<file path="config.mk">
export PLATFORM = ihp-sg13g2
export DESIGN_NAME = alu_acc_sequencer_flat
export DESIGN_NICKNAME = d
export VERILOG_FILES = /design/src/rtl/alu_acc_pkg.sv /design/src/rtl/alu_acc_sequencer_if.sv /design/src/rtl/alu_acc_ctrl_decode.sv /design/src/rtl/alu_acc_sequencer.sv /design/src/flat_wrapper.sv
export SDC_FILE = /design/constraint.sdc
export NUM_CORES = 1
export LEC_CHECK = 0
export ABC_AREA = 1
export BUFFER_PORTS_ARGS = -buffer_cell sg13g2_buf_2
export CAP_MARGIN = 10
export CORE_AREA = 24 24 87 90
export DETAILED_ROUTE_END_ITERATION = 12
export DIE_AREA = 0 0 111 114
export GPL_TIMING_DRIVEN = 0
export PLACE_DENSITY_LB_ADDON = 0.15
export SLEW_MARGIN = 20
export SYNTH_ARGS = -nofsm -noshare
export SYNTH_HDL_FRONTEND = slang
export SYNTH_HIERARCHICAL = 1
export SYNTH_SLANG_ARGS = --single-unit
</file>
<file path="constraint.sdc">
create_clock -name clk -period 1.6 [get_ports clk]
set_clock_uncertainty 0.2 [all_clocks]
set_input_delay 0.32 -clock clk [delete_from_list [all_inputs] [get_ports clk]]
set_output_delay 0.32 -clock clk [all_outputs]
set_load 0.03 [all_outputs]
</file>
<file path="src/rtl/alu_acc_pkg.sv">
`default_nettype none
// ============================================================================
// Module   : alu_acc_pkg
// Purpose  : Shared definitions for the block_alu_acc control sequencer:
//            op_code values, ACC select encodings, FSM state encodings and
//            the packed control word produced by the state decoder.
// Ports    : none (package)
// Revision : 1.0 - initial release
// ============================================================================
package alu_acc_pkg;

  // op_code values presented by instruction decode
  localparam logic [2:0] OP_ADD = 3'b000;
  localparam logic [2:0] OP_SUB = 3'b001;
  localparam logic [2:0] OP_MUL = 3'b010;
  localparam logic [2:0] OP_DIV = 3'b011;
  localparam logic [2:0] OP_AND = 3'b100;

  // ACC high / ACC low select encodings
  localparam logic [1:0] SEL_HOLD = 2'b00;
  localparam logic [1:0] SEL_SHR  = 2'b01;
  localparam logic [1:0] SEL_SHL  = 2'b10;
  localparam logic [1:0] SEL_LOAD = 2'b11;

  // Sequencer states; codes 11..15 are unreachable and recover to IDLE
  typedef enum logic [3:0] {
    ST_IDLE      = 4'd0,
    ST_LD_HIGH   = 4'd1,
    ST_LD_LOW    = 4'd2,
    ST_CLR_HIGH  = 4'd3,
    ST_MUL_OP    = 4'd4,
    ST_MUL_SHIFT = 4'd5,
    ST_DIV_SHIFT = 4'd6,
    ST_DIV_OP    = 4'd7,
    ST_DIV_FIX   = 4'd8,
    ST_ALU_OP    = 4'd9,
    ST_DONE      = 4'd10
  } state_t;

  // Control word driven towards block_alu_acc plus status outputs
  typedef struct packed {
    logic       acc_in_select;
    logic [1:0] acc_high_select;
    logic [1:0] acc_low_select;
    logic       acc_high_reset_p;
    logic       op_add;
    logic       op_sub;
    logic       op_mul;
    logic       op_div;
    logic       op_and;
    logic       rd_en;
    logic       busy;
    logic       done;
  } ctrl_word_t;

  // Legal op_codes are the contiguous range ADD..AND
  function automatic logic op_is_legal(input logic [2:0] op);
    return (op <= OP_AND);
  endfunction

endpackage
`default_nettype wire

</file>
<file path="src/rtl/alu_acc_sequencer_if.sv">
`default_nettype none
// ============================================================================
// Module   : alu_acc_sequencer_if
// Purpose  : Bundles the request, flag and control signals exchanged between
//            instruction decode / block_alu_acc and the sequencer.
// Ports    : start, op_code, sign_flag, zero_flag      (towards sequencer)
//            acc_*_select, acc_high_reset_p, op_* strobes, rd_en, busy,
//            done, err, sign_q, zero_q                  (from sequencer)
//            modport slave  : sequencer view
//            modport master : requester / datapath view
// Revision : 1.0 - initial release
// ============================================================================
interface alu_acc_sequencer_if;
  logic       start;
  logic [2:0] op_code;
  logic       sign_flag;
  logic       zero_flag;
  logic       acc_in_select;
  logic [1:0] acc_high_select;
  logic [1:0] acc_low_select;
  logic       acc_high_reset_p;
  logic       op_add;
  logic       op_sub;
  logic       op_mul;
  logic       op_div;
  logic       op_and;
  logic       rd_en;
  logic       busy;
  logic       done;
  logic       err;
  logic       sign_q;
  logic       zero_q;

  modport slave (
    input  start, op_code, sign_flag, zero_flag,
    output acc_in_select, acc_high_select, acc_low_select, acc_high_reset_p,
           op_add, op_sub, op_mul, op_div, op_and,
           rd_en, busy, done, err, sign_q, zero_q
  );

  modport master (
    output start, op_code, sign_flag, zero_flag,
    input  acc_in_select, acc_high_select, acc_low_select, acc_high_reset_p,
           op_add, op_sub, op_mul, op_div, op_and,
           rd_en, busy, done, err, sign_q, zero_q
  );
endinterface
`default_nettype wire

</file>
<file path="src/rtl/alu_acc_ctrl_decode.sv">
`default_nettype none
// ============================================================================
// Module   : alu_acc_ctrl_decode
// Purpose  : Purely combinational state-to-control-word decoder. Only
//            registered values (state, latched op) feed it, so the control
//            outputs never depend combinationally on sequencer inputs.
// Ports    : i_state - current sequencer state
//            i_op    - op_code latched when start was accepted
//            o_ctrl  - control word for block_alu_acc plus busy/done/rd_en
// Revision : 1.0 - initial release
// ============================================================================
module alu_acc_ctrl_decode
  import alu_acc_pkg::*;
(
  input  state_t     i_state,
  input  logic [2:0] i_op,
  output ctrl_word_t o_ctrl
);

  always_comb begin
    o_ctrl      = '0;
    o_ctrl.busy = 1'b1;
    case (i_state)
      ST_IDLE: begin
        o_ctrl.busy  = 1'b0;
        o_ctrl.rd_en = 1'b1;
      end
      ST_LD_HIGH: begin
        o_ctrl.acc_in_select   = 1'b1;
        o_ctrl.acc_high_select = SEL_LOAD;
      end
      ST_LD_LOW: begin
        o_ctrl.acc_low_select = SEL_LOAD;
      end
      ST_CLR_HIGH: begin
        o_ctrl.acc_high_reset_p = 1'b1;
      end
      ST_MUL_OP: begin
        o_ctrl.op_mul = 1'b1;
      end
      ST_MUL_SHIFT: begin
        o_ctrl.acc_high_select = SEL_SHR;
        o_ctrl.acc_low_select  = SEL_SHR;
      end
      ST_DIV_SHIFT: begin
        o_ctrl.acc_high_select = SEL_SHL;
        o_ctrl.acc_low_select  = SEL_SHL;
      end
      ST_DIV_OP: begin
        o_ctrl.op_div = 1'b1;
      end
      ST_DIV_FIX: begin
        // Only ACC low shifts: pulls the final quotient bit in while the
        // remainder in ACC high stays put.
        o_ctrl.acc_low_select = SEL_SHL;
      end
      ST_ALU_OP: begin
        case (i_op)
          OP_ADD:  o_ctrl.op_add = 1'b1;
          OP_SUB:  o_ctrl.op_sub = 1'b1;
          OP_AND:  o_ctrl.op_and = 1'b1;
          default: o_ctrl.op_add = 1'b0;
        endcase
      end
      ST_DONE: begin
        o_ctrl.done  = 1'b1;
        o_ctrl.rd_en = 1'b1;
      end
      default: begin
        // Unreachable encodings look like IDLE until the FSM recovers
        o_ctrl.busy  = 1'b0;
        o_ctrl.rd_en = 1'b1;
      end
    endcase
  end

endmodule
`default_nettype wire

</file>
<file path="src/rtl/alu_acc_sequencer.sv">
`default_nettype none
// ============================================================================
// Module   : alu_acc_sequencer
// Purpose  : Control unit for block_alu_acc. On an accepted start it runs one
//            operation as a fixed micro-op sequence: single-cycle ADD/SUB/AND,
//            shift-add multiply or restoring shift-subtract divide.
// Ports    : clk     - system clock, rising edge
//            reset_n - asynchronous active-low reset
//            bus     - alu_acc_sequencer_if.slave (start/op_code/flags in,
//                      ACC selects, ALU strobes, rd_en/busy/done/err and
//                      captured sign_q/zero_q out)
// Params   : WIDTH - operand width and number of mul/div iterations
//            CNT_W - iteration counter width, 2**CNT_W must exceed WIDTH
// Revision : 1.0 - initial release
// ============================================================================
module alu_acc_sequencer
  import alu_acc_pkg::*;
#(
  parameter int WIDTH = 4,
  parameter int CNT_W = 3
) (
  input  logic                clk,
  input  logic                reset_n,
  alu_acc_sequencer_if.slave  bus
);

  localparam logic [CNT_W-1:0] c_cnt_last = CNT_W'(WIDTH);
  localparam logic [CNT_W-1:0] c_cnt_max  = {CNT_W{1'b1}};

  state_t           r_state;
  logic [2:0]       r_op;
  logic [CNT_W-1:0] r_cnt;
  logic             r_err;
  logic             r_sign_q;
  logic             r_zero_q;

  logic [CNT_W-1:0] w_cnt_inc;
  ctrl_word_t       w_ctrl;

  // Saturating increment; the exit test looks at the incremented value so
  // the last iteration leaves straight to DONE / DIV_FIX.
  assign w_cnt_inc = (r_cnt == c_cnt_max) ? r_cnt : r_cnt + 1'b1;

  always_ff @(posedge clk or negedge reset_n) begin
    if (!reset_n) begin
      r_state  <= ST_IDLE;
      r_op     <= OP_ADD;
      r_cnt    <= '0;
      r_err    <= 1'b0;
      r_sign_q <= 1'b0;
      r_zero_q <= 1'b0;
    end else begin
      case (r_state)
        ST_IDLE: begin
          if (bus.start) begin
            r_op  <= bus.op_code;
            r_err <= !op_is_legal(bus.op_code);
            case (bus.op_code)
              OP_ADD, OP_SUB, OP_AND: r_state <= ST_ALU_OP;
              OP_MUL, OP_DIV:         r_state <= ST_LD_HIGH;
              default:                r_state <= ST_DONE;
            endcase
          end
        end
        ST_LD_HIGH:  r_state <= ST_LD_LOW;
        ST_LD_LOW:   r_state <= ST_CLR_HIGH;
        ST_CLR_HIGH: begin
          r_cnt   <= '0;
          r_state <= (r_op == OP_MUL) ? ST_MUL_OP : ST_DIV_SHIFT;
        end
        ST_MUL_OP:   r_state <= ST_MUL_SHIFT;
        ST_MUL_SHIFT: begin
          r_cnt   <= w_cnt_inc;
          r_state <= (w_cnt_inc == c_cnt_last) ? ST_DONE : ST_MUL_OP;
        end
        ST_DIV_SHIFT: r_state <= ST_DIV_OP;
        ST_DIV_OP: begin
          r_cnt   <= w_cnt_inc;
          r_state <= (w_cnt_inc == c_cnt_last) ? ST_DIV_FIX : ST_DIV_SHIFT;
        end
        ST_DIV_FIX: r_state <= ST_DONE;
        ST_ALU_OP:  r_state <= ST_DONE;
        ST_DONE: begin
          // Flags reflect the result the ALU presents during DONE
          r_sign_q <= bus.sign_flag;
          r_zero_q <= bus.zero_flag;
          r_state  <= ST_IDLE;
        end
        default: r_state <= ST_IDLE;
      endcase
    end
  end

  alu_acc_ctrl_decode u_decode (
    .i_state (r_state),
    .i_op    (r_op),
    .o_ctrl  (w_ctrl)
  );

  assign bus.acc_in_select    = w_ctrl.acc_in_select;
  assign bus.acc_high_select  = w_ctrl.acc_high_select;
  assign bus.acc_low_select   = w_ctrl.acc_low_select;
  assign bus.acc_high_reset_p = w_ctrl.acc_high_reset_p;
  assign bus.op_add           = w_ctrl.op_add;
  assign bus.op_sub           = w_ctrl.op_sub;
  assign bus.op_mul           = w_ctrl.op_mul;
  assign bus.op_div           = w_ctrl.op_div;
  assign bus.op_and           = w_ctrl.op_and;
  assign bus.rd_en            = w_ctrl.rd_en;
  assign bus.busy             = w_ctrl.busy;
  assign bus.done             = w_ctrl.done;
  assign bus.err              = r_err;
  assign bus.sign_q           = r_sign_q;
  assign bus.zero_q           = r_zero_q;

endmodule
`default_nettype wire

</file>
<file path="src/flat_wrapper.sv">
// flat-port wrapper written by rule: the top's interface ports become plain ports
module alu_acc_sequencer_flat import alu_acc_pkg::*;
#(
  parameter int WIDTH = 4,
  parameter int CNT_W = 3
)
  (clk, reset_n, bus_start, bus_op_code, bus_sign_flag, bus_zero_flag, bus_acc_in_select, bus_acc_high_select, bus_acc_low_select, bus_acc_high_reset_p, bus_op_add, bus_op_sub, bus_op_mul, bus_op_div, bus_op_and, bus_rd_en, bus_busy, bus_done, bus_err, bus_sign_q, bus_zero_q);
  alu_acc_sequencer_if bus_i ();
  input  logic clk;
  input  logic reset_n;
  input wire logic [$bits(bus_i.start)-1:0] bus_start;
  input wire logic [$bits(bus_i.op_code)-1:0] bus_op_code;
  input wire logic [$bits(bus_i.sign_flag)-1:0] bus_sign_flag;
  input wire logic [$bits(bus_i.zero_flag)-1:0] bus_zero_flag;
  output wire logic [$bits(bus_i.acc_in_select)-1:0] bus_acc_in_select;
  output wire logic [$bits(bus_i.acc_high_select)-1:0] bus_acc_high_select;
  output wire logic [$bits(bus_i.acc_low_select)-1:0] bus_acc_low_select;
  output wire logic [$bits(bus_i.acc_high_reset_p)-1:0] bus_acc_high_reset_p;
  output wire logic [$bits(bus_i.op_add)-1:0] bus_op_add;
  output wire logic [$bits(bus_i.op_sub)-1:0] bus_op_sub;
  output wire logic [$bits(bus_i.op_mul)-1:0] bus_op_mul;
  output wire logic [$bits(bus_i.op_div)-1:0] bus_op_div;
  output wire logic [$bits(bus_i.op_and)-1:0] bus_op_and;
  output wire logic [$bits(bus_i.rd_en)-1:0] bus_rd_en;
  output wire logic [$bits(bus_i.busy)-1:0] bus_busy;
  output wire logic [$bits(bus_i.done)-1:0] bus_done;
  output wire logic [$bits(bus_i.err)-1:0] bus_err;
  output wire logic [$bits(bus_i.sign_q)-1:0] bus_sign_q;
  output wire logic [$bits(bus_i.zero_q)-1:0] bus_zero_q;
  assign bus_i.start = bus_start;
  assign bus_i.op_code = bus_op_code;
  assign bus_i.sign_flag = bus_sign_flag;
  assign bus_i.zero_flag = bus_zero_flag;
  assign bus_acc_in_select = bus_i.acc_in_select;
  assign bus_acc_high_select = bus_i.acc_high_select;
  assign bus_acc_low_select = bus_i.acc_low_select;
  assign bus_acc_high_reset_p = bus_i.acc_high_reset_p;
  assign bus_op_add = bus_i.op_add;
  assign bus_op_sub = bus_i.op_sub;
  assign bus_op_mul = bus_i.op_mul;
  assign bus_op_div = bus_i.op_div;
  assign bus_op_and = bus_i.op_and;
  assign bus_rd_en = bus_i.rd_en;
  assign bus_busy = bus_i.busy;
  assign bus_done = bus_i.done;
  assign bus_err = bus_i.err;
  assign bus_sign_q = bus_i.sign_q;
  assign bus_zero_q = bus_i.zero_q;
  alu_acc_sequencer #(.WIDTH(WIDTH), .CNT_W(CNT_W)) u_core (.clk(clk), .reset_n(reset_n), .bus(bus_i));
endmodule
</file>
### Word-level counts from Yosys, hierarchy flattened

Index checks and enable logic that the tools add are counted.

* add/sub/neg operators: 1
* equal/unequal tests: 20
* mux-type cells: 22
* order comparisons: 1
* reduce and logical (&&, ||, !) cells: 13

Operators with widths (number)
* 4-bit one-hot mux with 9 select lines: 1
* 4-bit by 3-bit equality test with 1-bit output (second input constant): 4
* 3-bit equality test (second input constant): 4
* 4-bit equality test (second input constant): 3
* 4-bit two-way mux: 3
* 2-bit one-hot mux with 3 select lines: 2
* 1-bit two-way mux: 11
* 10-bit OR reduction: 1
* 3-bit by 2-bit equality test with 1-bit output (second input constant): 3
* 9-bit OR reduction: 1
* 4-bit by 2-bit equality test with 1-bit output (second input constant): 2
* 4-bit one-hot mux with 2 select lines: 1
* 2-bit OR reduction: 4
* 3-bit by 1-bit equality test with 1-bit output (second input constant): 2
* 3-bit zero test: 2
* 3-bit one-hot mux with 2 select lines: 1
* 4-bit by 1-bit equality test with 1-bit output (second input constant): 1
* 4-bit zero test: 1
* 2-bit two-way mux: 2
* 3-bit by 1-bit adder with 3-bit output (second input constant): 1
* 3-bit less-or-equal comparator (second input constant): 1
* 3-bit two-way mux: 1
* 3-bit OR reduction: 1
* 2-bit != test (second input constant): 1
* 3 further kinds: 3

* flip-flop bits (word level): 13
* output and inout port bits: 17
* input bits: 8
* word-level logic and storage cells: 63

### Logic depth before layout (Yosys ltp)

Gate-level depths: netlist of run 1.

* depth in word-level cells: 5
* gate-level depth with buffers: 7
* depth with buffers taken out: 7

### Hierarchy

Netlist of run 1, hierarchy kept.

Modules (own cells, without submodules)
* alu_acc_sequencer: instances 1, cells an instance 75, seq. area each 636.9 sq um, area each 1168.4 sq um
* alu_acc_ctrl_decode: instances 1, cells an instance 39, seq. area each 0.0 sq um, area each 339.3 sq um

### Worst setup path after synthesis of run 1

No wires, ideal clock.

* kind: register to output
* start: register u_core.r_state[1]
* end: output bus_acc_high_reset_p
* stages on the path, launching flop included: 3
* arrival time: 801 ps
* path slack: 279 ps
* path buffers: 0
* data required time: 1080 ps
* cell sequence: dfrbpq_1 > inv_1 > nor4_1

* cells in the longest elaborated chain, start to end: 2

Ends and longest elaborated chain
* start: declaration: RTL line alu_acc_sequencer.sv:30 `state_t r_state;`
* start signal: assignment: RTL line alu_acc_sequencer.sv:69 `r_state <= (r_op == OP_MUL) ? ST_MUL_OP : ST_DIV_SHIFT;`
* start signal: assignment: RTL line alu_acc_sequencer.sv:74 `r_state <= (w_cnt_inc == c_cnt_last) ? ST_DONE : ST_MUL_OP;`
* start signal: assignment: RTL line alu_acc_sequencer.sv:79 `r_state <= (w_cnt_inc == c_cnt_last) ? ST_DIV_FIX : ST_DIV_SHIFT;`
* 4-bit by 2-bit equality test with 1-bit output: RTL line alu_acc_ctrl_decode.sv:23 `case (i_state)`
* 1-bit two-way mux: RTL line alu_acc_ctrl_decode.sv:23
* end: declaration: RTL line flat_wrapper.sv:18 `output wire logic [$bits(bus_i.acc_high_reset_p)-1:0] bus_acc_high_reset_p;`

Every way passes these cells.

### Worst setup path after layout of run 1

* start: register u_core.r_state[3]
* end: output bus_op_add

* cells in the longest elaborated chain, start to end: 2

Ends and longest elaborated chain
* 4-bit equality test: RTL line alu_acc_ctrl_decode.sv:23
* 2-bit two-way mux: RTL line alu_acc_ctrl_decode.sv:23
* end: declaration: RTL line flat_wrapper.sv:19 `output wire logic [$bits(bus_i.op_add)-1:0] bus_op_add;`

Every way passes these cells.

==> qor.yml, run 1 <==
vdd_drop_max_uv: 6090
pwr-share-comb_pct: 52.9
start_util_pct: 39.6
max_freq_mhz: 667
startpoint_type: "flip-flop"
postSynthCellCount: 114
vias_per_cell: 5.58
antenna_cells: 0
htreeDepth: 1
yosysWarningCount: 5
critical_path.cell_chain: "buf_2 -> inv_4 -> nor2_2 -> nand3_1 -> nor2b_1 -> buf_2"
path_max_fanout: 8
root_buffer: "buf_2"
p_sw_share_pct: 41.5
portBuffers: 24
path_delay_family: "buffers and inverters"
yosysTopAreaCellShare_pct: 42.2
clkTransAtPathRegs_ps: 70
avgSynthCellArea_um2: 13.2
fanout_violations: 0
max_cap_violations: 0
slew_headroom_pct: 89.7
seq_area_frac_synth_pct: 42.2
wl_per_cell_um: 21.5
finalSetupViolations: 0
period_share_pct: 93.7
routed_wl_mm: 3.20
crit_arrival_ps: 980
worstMarginPinSlew_ps: 258
worst_r2r_path_depth: 4
drc: 0
synthToLayoutAreaGrowth_pct: 20.7
core_area_um2: 3800
grt_pass1_vias: 831
leakage_nw: 130
antenna_found_initial: 0
core.rowCount: 16
die_x_um: 111
syn-num-nets: 122
critical_path_required_ps: 1080
crit_buf_inv: 3
cts_hold_buffers: 0
rsz0062_at_grt: "false"
slew_violations: 0
power_frac_seq_pct: 41.0
fin_nets: 158
track_usage_pct: 3.73
p_switching_mw: 0.720
netlist-cell-type-count: 20
insertion_delay_ps: 170
clkSinkCount: 13
synth_seq_cells: 13
nWellTaps: 0
hpwl_mm: 2.64
hold_viol_final: 0
tns_ps: 0
die_height_um: 114
dp_slack_ps: 193
endpoint_kind: "primary output"
drive_gt1_share_pct: 25.5
first_pass_iters: 4
crit_top_cell: "buf_2"
globalplace.congestion: 0.504
overflow: 0
power.density_nw_per_um2: 955
grt_pass1_wl_mm: 5.20
die_area_um2: 12700
utilization_pct: 47.9
grt_max_degree: 9
crit_cells: 6
vias: 832
synthesis.area_um2: 1510
worstHoldPathType: "flip-flop to flip-flop"
total_power_mw: 1.74
clkPwrFrac_pct: 6.1
cts_tree: "done"
status: "complete, no violations"
postRouteAntennaNets: 0
synth_area_leaders: "dfrbpq_1 (42%), nand2_1 (11%), nor2_1 (6.7%)"
io_pins: 25
synth_top_area_cell: "dfrbpq_1"
path_class: "flip-flop to primary output"
min_period_ps: 1500
drt_iter0_markers: 44
whs_path_depth: 2
clockBufferDepth: 2
worst_slack_ps: 101
critPathSlowestCell: "dfrbpq_1"
cts_made_buffers: 3
p_int_mw: 1.02
slowest_delay_ps: 210
cell usage in the layout, fill, tap and decap left out, drive strengths merged:
cell type / n
buf: 34
nand2: 23
inv: 21
nor2: 18
dfrbpq: 13
nand3: 10
o21ai: 6
mux2: 5
nor3: 5
a21oi: 4
nand4: 3
nand2b: 2
nor2b: 2
a22oi: 1
nand3b: 1
nor4: 1
registers in the layout, summed over array words and instances (netlist names):
signal             cells
u_core/r_state         4
u_core/r_op            3
u_core/bus.err         1
u_core/bus.zero_q      1
u_core/bus.sign_q      1
u_core/r_cnt           3
what timing repair did:
action / CTS / global route
resized for setup: 1 / 3
endpoints found under the setup margin: 3 / 7
cloned: 0 / 0
setup buffers: 0 / 0
stage by stage:
step	instance area [um^2]	cells	hold WS [ps]
after floorplan	1510	114	86.4
after global placement	1730	138	105
after detailed placement	1780	145	107
after CTS	1810	149	127
after global routing	1820	149	111
final	1820	149	124
worst reg2reg max path, delay by kind of cell (launching register included):
kind | cells | stage delay (ps)
mux | 1 | 190
buf+inv | 1 | 150
simple gates | 2 | 390
flops | 1 | 190
metal layers:
layer   track usage [%]  part of all wire (%)  wire length, um
Metal5                0                     0                0
Metal4                0                  0.75               24
Metal3             5.37                    43             1380
Metal2             10.2                    56             1790
synth_stat cells:
library cell,count
a21oi_1,4
a22oi_1,1
dfrbpq_1,13
inv_1,18
inv_4,1
inv_8,1
mux2_1,5
nand2_1,22
nand2_2,1
nand2b_1,2
nand3_1,10
nand3b_1,1
nand4_1,3
nor2_1,14
nor2_2,4
nor2b_1,2
nor3_1,4
nor3_2,1
nor4_1,1
o21ai_1,6
final timing paths:
check / start / endpoint / slack, ps
setup / recovery: u_core/r_state[3] / bus_op_add / 100
hold / removal: u_core/r_cnt[1] / u_core/r_cnt[2] / 120
setup reg to reg: u_core/r_state[1] / u_core/r_op[0] / 370
hold reg to reg: u_core/r_cnt[1] / u_core/r_cnt[2] / 120
max in group asynchronous: reset_n / u_core/bus.zero_q / 800
min in group asynchronous: reset_n / u_core/r_state[2] / 280
cell type report:
type / instances / area, um^2
clock inverter: 1 / 5.44
multi-input combinational: 81 / 744
fill: 241 / 1980
inverter: 20 / 127
timing repair buffer: 31 / 279
sequential: 13 / 637
clock buffer: 3 / 27.2
logic make-up (layout without fill, tap and decap cells):
group,count (synthesis),count (layout),synth area share [%]
simple gates,65,65,36.6
compound gates,11,11,6.74
mux,5,5,6.02
buf+inv,20,55,8.42
flops,13,13,42.2
power by group through the flow:
stage	registers (mW)	logic (mW)	clock network, mW
global placement	0.799	0.785	0
floorplan	0.800	0.543	0
CTS	0.713	0.916	0.110
detailed placement	0.723	0.910	0
global route	0.726	1.02	0.124
finish	0.712	0.920	0.105
Note: power is estimated with default switching activity, not from simulation.
==> run 2: changes to the inputs <==
- ABC_AREA: 1 -> not set
- CELL_PAD_IN_SITES_DETAIL_PLACEMENT: not set -> 1
- CELL_PAD_IN_SITES_GLOBAL_PLACEMENT: not set -> 1
==> run 2 against run 1 <==
Hold slack worse by 28 ps. Clock power about the same. Sequential power increased by 4.2%. Routed wire length increased by 19%. Critical path depth down 1. First-iteration DRC count is 110% higher.
==> qor.yml, run 2 <==
wl_metal3_mm: 1.39  # +0.72%
regMostFlops: "u_core/r_state"
vdd_drop_max_uv: 4270  # -30%
yosysWarningCount: 5  # unchanged
hpwl_mm: 2.84  # +7.6%
postRouteAntennaNets: 0  # unchanged
synthToLayoutAreaGrowth_pct: 32.1
wl_per_cell_um: 26.0  # +21%
slew_violations: 0  # unchanged
rsz0062_at_grt: "true"
root_buffer: "buf_2"
nWellTaps: 0  # unchanged
dr_wl_metal4_um: 6  # -75%
io_pins: 25  # unchanged
slew_headroom_pct: 90.5  # +0.76 points
hold_viol_final: 0  # unchanged
drt_iter0_markers: 92  # +110%
globalplace.congestion: 0.528  # +4.6%
fanout_violations: 0  # unchanged
antenna_found_initial: 0  # unchanged
period_share_pct: 97.0  # +3.3 points
grt_max_degree: 9  # unchanged
cts_made_buffers: 3  # unchanged
avgSynthCellArea_um2: 15.5  # +17%
fin_hold_ws_ps: 96.1  # -27.8 ps
path_max_fanout: 8  # unchanged
worstMarginPinSlew_ps: 239  # -19.1 ps
largest_reg_flops: 4  # unchanged
yosysTopAreaCellShare_pct: 40.8  # -1.5 points
insertion_delay_ps: 180  # about the same
synth_top_area_cell: "dfrbpq_1"
dp_slack_ps: 31.9  # -161 ps
reg_top3: "u_core/r_state x4, u_core/r_cnt x3, u_core/r_op x3"
cts_tree: "done"
core.rowCount: 16  # unchanged
grt_pass1_vias: 847  # +1.9%
fin_nets: 155  # -1.9%
worst_slack_ps: 47.7  # -53.2 ps
max_freq_mhz: 644  # -3.4%
wl_metal2_mm: 2.40  # +34%
critical_path_required_ps: 1080  # about the same
htreeDepth: 1  # unchanged
netlist-cell-type-count: 27  # +35%
synth_area_leaders: "dfrbpq_1 (41%), a21oi_1 (8.1%), mux2_1 (5.8%)"
utilization_pct: 54.2  # +6.4 points
start_util_pct: 41.1  # +1.4 points
synth_seq_cells: 13  # unchanged
die_x_um: 111  # unchanged
first_pass_iters: 3  # -1
syn-num-nets: 109  # -11%
finalSetupViolations: 0  # unchanged
worstHoldPathType: "flip-flop to flip-flop"
drive_gt1_share_pct: 33.6  # +8.1 points
seq_area_frac_synth_pct: 40.8  # -1.5 points
final_common_cell: "buf_2"
grt_pass1_wl_mm: 5.70  # +9.6%
clkTransAtPathRegs_ps: 80  # about the same
die_height_um: 114  # unchanged
max_cap_violations: 0  # unchanged
min_period_ps: 1550  # +53.2 ps
startpoint_type: "flip-flop"
yosys-top-cells-count: "a21oi_1 (14), dfrbpq_1 (13), nor3_1 (10)"
antenna_cells: 0  # unchanged
status: "complete, no violations"
synthesis.area_um2: 1560  # +3.6%
overflow: 0  # unchanged
post-synth-top-count-cell: "a21oi_1"
vias_per_cell: 6.02  # +7.8%
core_area_um2: 3800  # unchanged
endpoint_kind: "primary output"
path_class: "flip-flop to primary output"
final_cell_mix: "buf_2 (27), buf_1 (15), a21oi_1 (14), dfrbpq_1 (10)"
track_usage_pct: 4.12  # +0.39 points
die_area_um2: 12700  # unchanged
clockBufferDepth: 2  # unchanged
leakage_nw: 107  # -18%
vias: 879  # +5.6%
portBuffers: 24  # unchanged
synthFlopType: "dfrbpq_1"
postSynthCellCount: 101  # -11%
clkSinkCount: 13  # unchanged
drc: 0  # unchanged
crit_arrival_ps: 1030  # +50 ps
power.density_nw_per_um2: 970  # +1.7%
routed_wl_mm: 3.80  # +19%
-- run 2: metal layers --
layer   vias up  share of wire (%)  GRT usage, %
Metal4        0               0.16             0
Metal2      423                 63          12.7
Metal3        4                 37          4.92
Metal1      452                  -             -
Metal5        -                  0             0
-- run 2: cell families after synthesis --
group | count (synthesis) | share of synthesized area, %
and+or+nand+nor | 48 | 29.4
AOI/OAI and AO/OA | 20 | 12.0
DFF | 13 | 40.8
buffers and inverters | 12 | 8.59
muxes | 7 | 8.36
xor gates and xnor gates | 1 | 0.929
-- run 2: path summary, 6_finish.rpt --
path	startpoint	end	slack (ps)	depth (start not counted)
setup / recovery	u_core/r_state[2]	bus_op_and	50	5
hold / removal	u_core/bus.err	u_core/bus.err	100	2
setup reg to reg	u_core/r_state[2]	u_core/r_state[3]	310	7
hold reg to reg	u_core/bus.err	u_core/bus.err	100	2
max in group asynchronous	reset_n	u_core/bus.sign_q	810	2
min in group asynchronous	reset_n	u_core/r_state[2]	290	2
-- run 2: cell type report --
cell class | instances | area [um^2]
clock buffer | 3 | 27.2
timing repair buffer | 43 | 464
inverter | 6 | 32.7
multi-input combinational | 76 | 827
fill | 272 | 1740
sequential | 13 | 642
clock inverter | 1 | 5.44
buffer | 4 | 63.5
-- run 2: power by group --
part | switching, mW | internal [mW]
clock | 0.0682 | 0.0397
sequential | 0.0929 | 0.649
combinational | 0.608 | 0.544
-- run 2: timing repair --
item,CTS,global route
pin swaps,0,3
endpoints found under the setup margin,9,9
hold buffers,0,0
setup buffers,6,4
gates resized for setup,8,17
hold endpoints to repair,0,0
cloned,0,0
-- run 2: per-stage QoR --
stage	power (mW)	instances	TNS (ps)	area, um^2
2_1_floorplan	1.44	101	0	1560
3_3_place_gp	1.68	125	0	1780
3_5_place_dp	1.75	135	0	1850
4_1_cts	1.91	144	0	1940
5_1_grt	2.14	146	-29.2	2060
6_report	2.00	146	0	2060
-- run 2: worst max-delay path, cell delays in order (launching register included) --
cell,delay [ps]
dfrbpq_2,220
buf_8,90
nand2b_1,110
or3_1,210
nor3_2,130
buf_8,110
==> run 3: changes to the inputs <==
- CORE_AREA: 24 24 87 90 -> not set
- CORE_MARGIN: not set -> 24
- CORE_UTILIZATION: not set -> 37
- DIE_AREA: 0 0 111 114 -> not set
- clock period: 1.6 -> 1.3 ns (I/O delays scaled with it)
==> run 3 against run 2 <==
The flow now finishes with violations (negative setup slack). Die area is 0.87% higher. Via count grew 1.0%. Non-clock buffer count is 3 higher. Critical path depth stayed put. Sequential power increased by 23%. Hold slack got worse by 18 ps. Sequential share of layout area fell by 2.5 points. Design area increased by 9.0%.
==> qor.yml, run 3 (synthesized netlist as in run 2, its figures left out) <==
status: "complete, but fails checks"
failed_checks: "negative setup slack"
core.rowCount: 16  # unchanged
wl_metal2_mm: 2.51  # +4.6%
drive_gt1_share_pct: 40.3  # +6.7 points
synthToLayoutAreaGrowth_pct: 43.9
path_delay_family: "simple AND/OR/NAND/NOR gates"
regMostFlops: "u_core/r_state"
drc: 0  # unchanged
power_frac_seq_pct: 32.6  # -4.4 points
p_int_mw: 1.76  # +43%
crit_buf_inv: 2  # unchanged
antenna_cells: 0  # unchanged
insertion_delay_ps: 170  # about the same
overflow: 0  # unchanged
worstHoldPathType: "input pin to flip-flop"
dp_slack_ps: -201  # -233 ps
nWellTaps: 0  # unchanged
routed_wl_mm: 4.19  # +10%
slowest_delay_ps: 230  # about the same
core_area_um2: 3920  # +3.1%
min_to: "u_core/r_op[0]"
slew_headroom_pct: 90.4  # -0.093 points
max_cap_violations: 0  # unchanged
htreeDepth: 1  # unchanged
path_max_fanout: 4  # -4
hpwl_mm: 2.82  # -0.69%
reg_top3: "u_core/r_state x4, u_core/r_cnt x3, u_core/r_op x3"
worst_r2r_path_depth: 7  # unchanged
vdd_drop_max_uv: 9620  # +120%
final_cell_mix: "buf_2 (23), a21oi_1 (13), buf_1 (12), buf_8 (11), dfrbpq_1 (9)"
globalplace.congestion: 0.541  # +2.6%
p_sw_share_pct: 36.9  # -1.6 points
portBuffers: 24  # unchanged
cts_made_buffers: 3  # unchanged
largest_reg_flops: 4  # unchanged
postRouteAntennaNets: 0  # unchanged
antenna_found_initial: 0  # unchanged
clkSinkCount: 13  # unchanged
critical_path_required_ps: 840  # -240 ps
fanout_violations: 0  # unchanged
hold_viol_final: 0  # unchanged
drt_iter0_markers: 39  # -58%
vias_per_cell: 5.96  # -1.0%
path_class: "flip-flop to primary output"
tns_ps: -1620  # -1620 ps
total_power_mw: 2.79  # +40%
clockBufferDepth: 2  # unchanged
clkTransAtPathRegs_ps: 80  # about the same
cts_hold_buffers: 0  # unchanged
startpoint: "u_core/r_state[1]"
min_period_ps: 1510
first_pass_iters: 4  # +1
critPathSlowestCell: "dfrbpq_2"
finalSetupViolations: 19  # +19
start_util_pct: 39.9  # -1.2 points
endpoint_kind: "primary output"
max_freq_mhz: 663
min_from: "bus_op_code[0]"
period_share_pct: 116
pwr-share-comb_pct: 62.6  # +5.0 points
clkPwrFrac_pct: 4.8  # -0.6 points
worst_slack_ps: -208  # -255 ps
p_switching_mw: 1.03  # +34%
grt_pass1_vias: 956  # +13%
critical_path.cell_chain: "buf_16 -> nand2b_2 -> or3_1 -> nor3_2 -> buf_2"
grt_pass1_wl_mm: 6.22  # +9.2%
rsz0062_at_grt: "true"
utilization_pct: 57.4  # +3.1 points
io_pins: 25  # unchanged
die_area_um2: 12800  # +0.87%
die_x_um: 113  # +1.8%
root_buffer: "buf_2"
wl_metal3_mm: 1.66  # +19%
rr_endpoint: "u_core/r_op[2]"
fin_nets: 158  # +1.9%
leakage_nw: 109  # +1.8%
die_height_um: 113  # -0.89%
whs_path_depth: 2  # unchanged
cts_tree: "done"
slew_violations: 0  # unchanged
final_common_cell: "buf_2"
r2r_slack_ps: -20  # -330 ps
r2r-start: "u_core/r_state[1]"
power.density_nw_per_um2: 1240  # +28%
vias: 888  # +1.0%
track_usage_pct: 4.40  # +0.27 points
grt_max_degree: 9  # unchanged
wl_per_cell_um: 28.1  # +8.1%
startpoint_type: "flip-flop"
crit_arrival_ps: 1050  # +20 ps
dr_wl_metal4_um: 23  # +280%
worstMarginPinSlew_ps: 242  # +2.33 ps
run 3: power groups by stage:
stage | Combinational [mW] | Clock, mW | Sequential, mW
3_3_place_gp | 1.14 | 0 | 0.927
5_1_grt | 1.89 | 0.153 | 0.932
2_1_floorplan | 0.828 | 0 | 0.941
4_1_cts | 1.53 | 0.139 | 0.907
3_5_place_dp | 1.25 | 0 | 0.904
6_report | 1.75 | 0.133 | 0.912
run 3: how the worst max path moves through the flow:
stage                             to  slack (ps)  cells after the start
final                     bus_op_add        -210                      5
after floorplan           bus_op_add         -50                      4
after detailed placement  bus_op_and        -200                      6
after global placement    bus_op_add         -20                      4
after CTS                 bus_op_and        -180                      5
after global routing      bus_op_add        -290                      5
run 3: what timing repair did:
| item | 4_1_cts | 5_1_grt |
|---|---|---|
| gates resized for setup | 30 | 20 |
| setup buffers | 10 | 4 |
| pin swaps | 3 | 10 |
| setup endpoints to repair | 14 | 24 |
run 3: area by class of cell:
class,count,area [um^2]
buffer,4,63.5
clock buffer,3,27.2
fill,262,1670
inverter,6,32.7
multi-input combinational,76,847
sequential,13,644
timing repair buffer,46,628
clock inverter,1,5.44
run 3: through the flow:
stage / hold WS (ps) / cells / instance area (um^2)
6_report: 78.2 / 149 / 2250
3_5_place_dp: 85.1 / 135 / 1850
4_1_cts: 72.2 / 147 / 2130
5_1_grt: 67.9 / 149 / 2250
3_3_place_gp: 75.0 / 125 / 1780
2_1_floorplan: 84.8 / 101 / 1560
run 3: per-layer routing:
| metal | vias up | share of wire [%] | GRT usage, % |
|---|---|---|---|
| Metal1 | 460 | - | - |
| Metal2 | 420 | 60 | 12.2 |
| Metal3 | 8 | 40 | 6.15 |
| Metal4 | 0 | 0.55 | 0 |
| Metal5 | - | 0 | 0 |
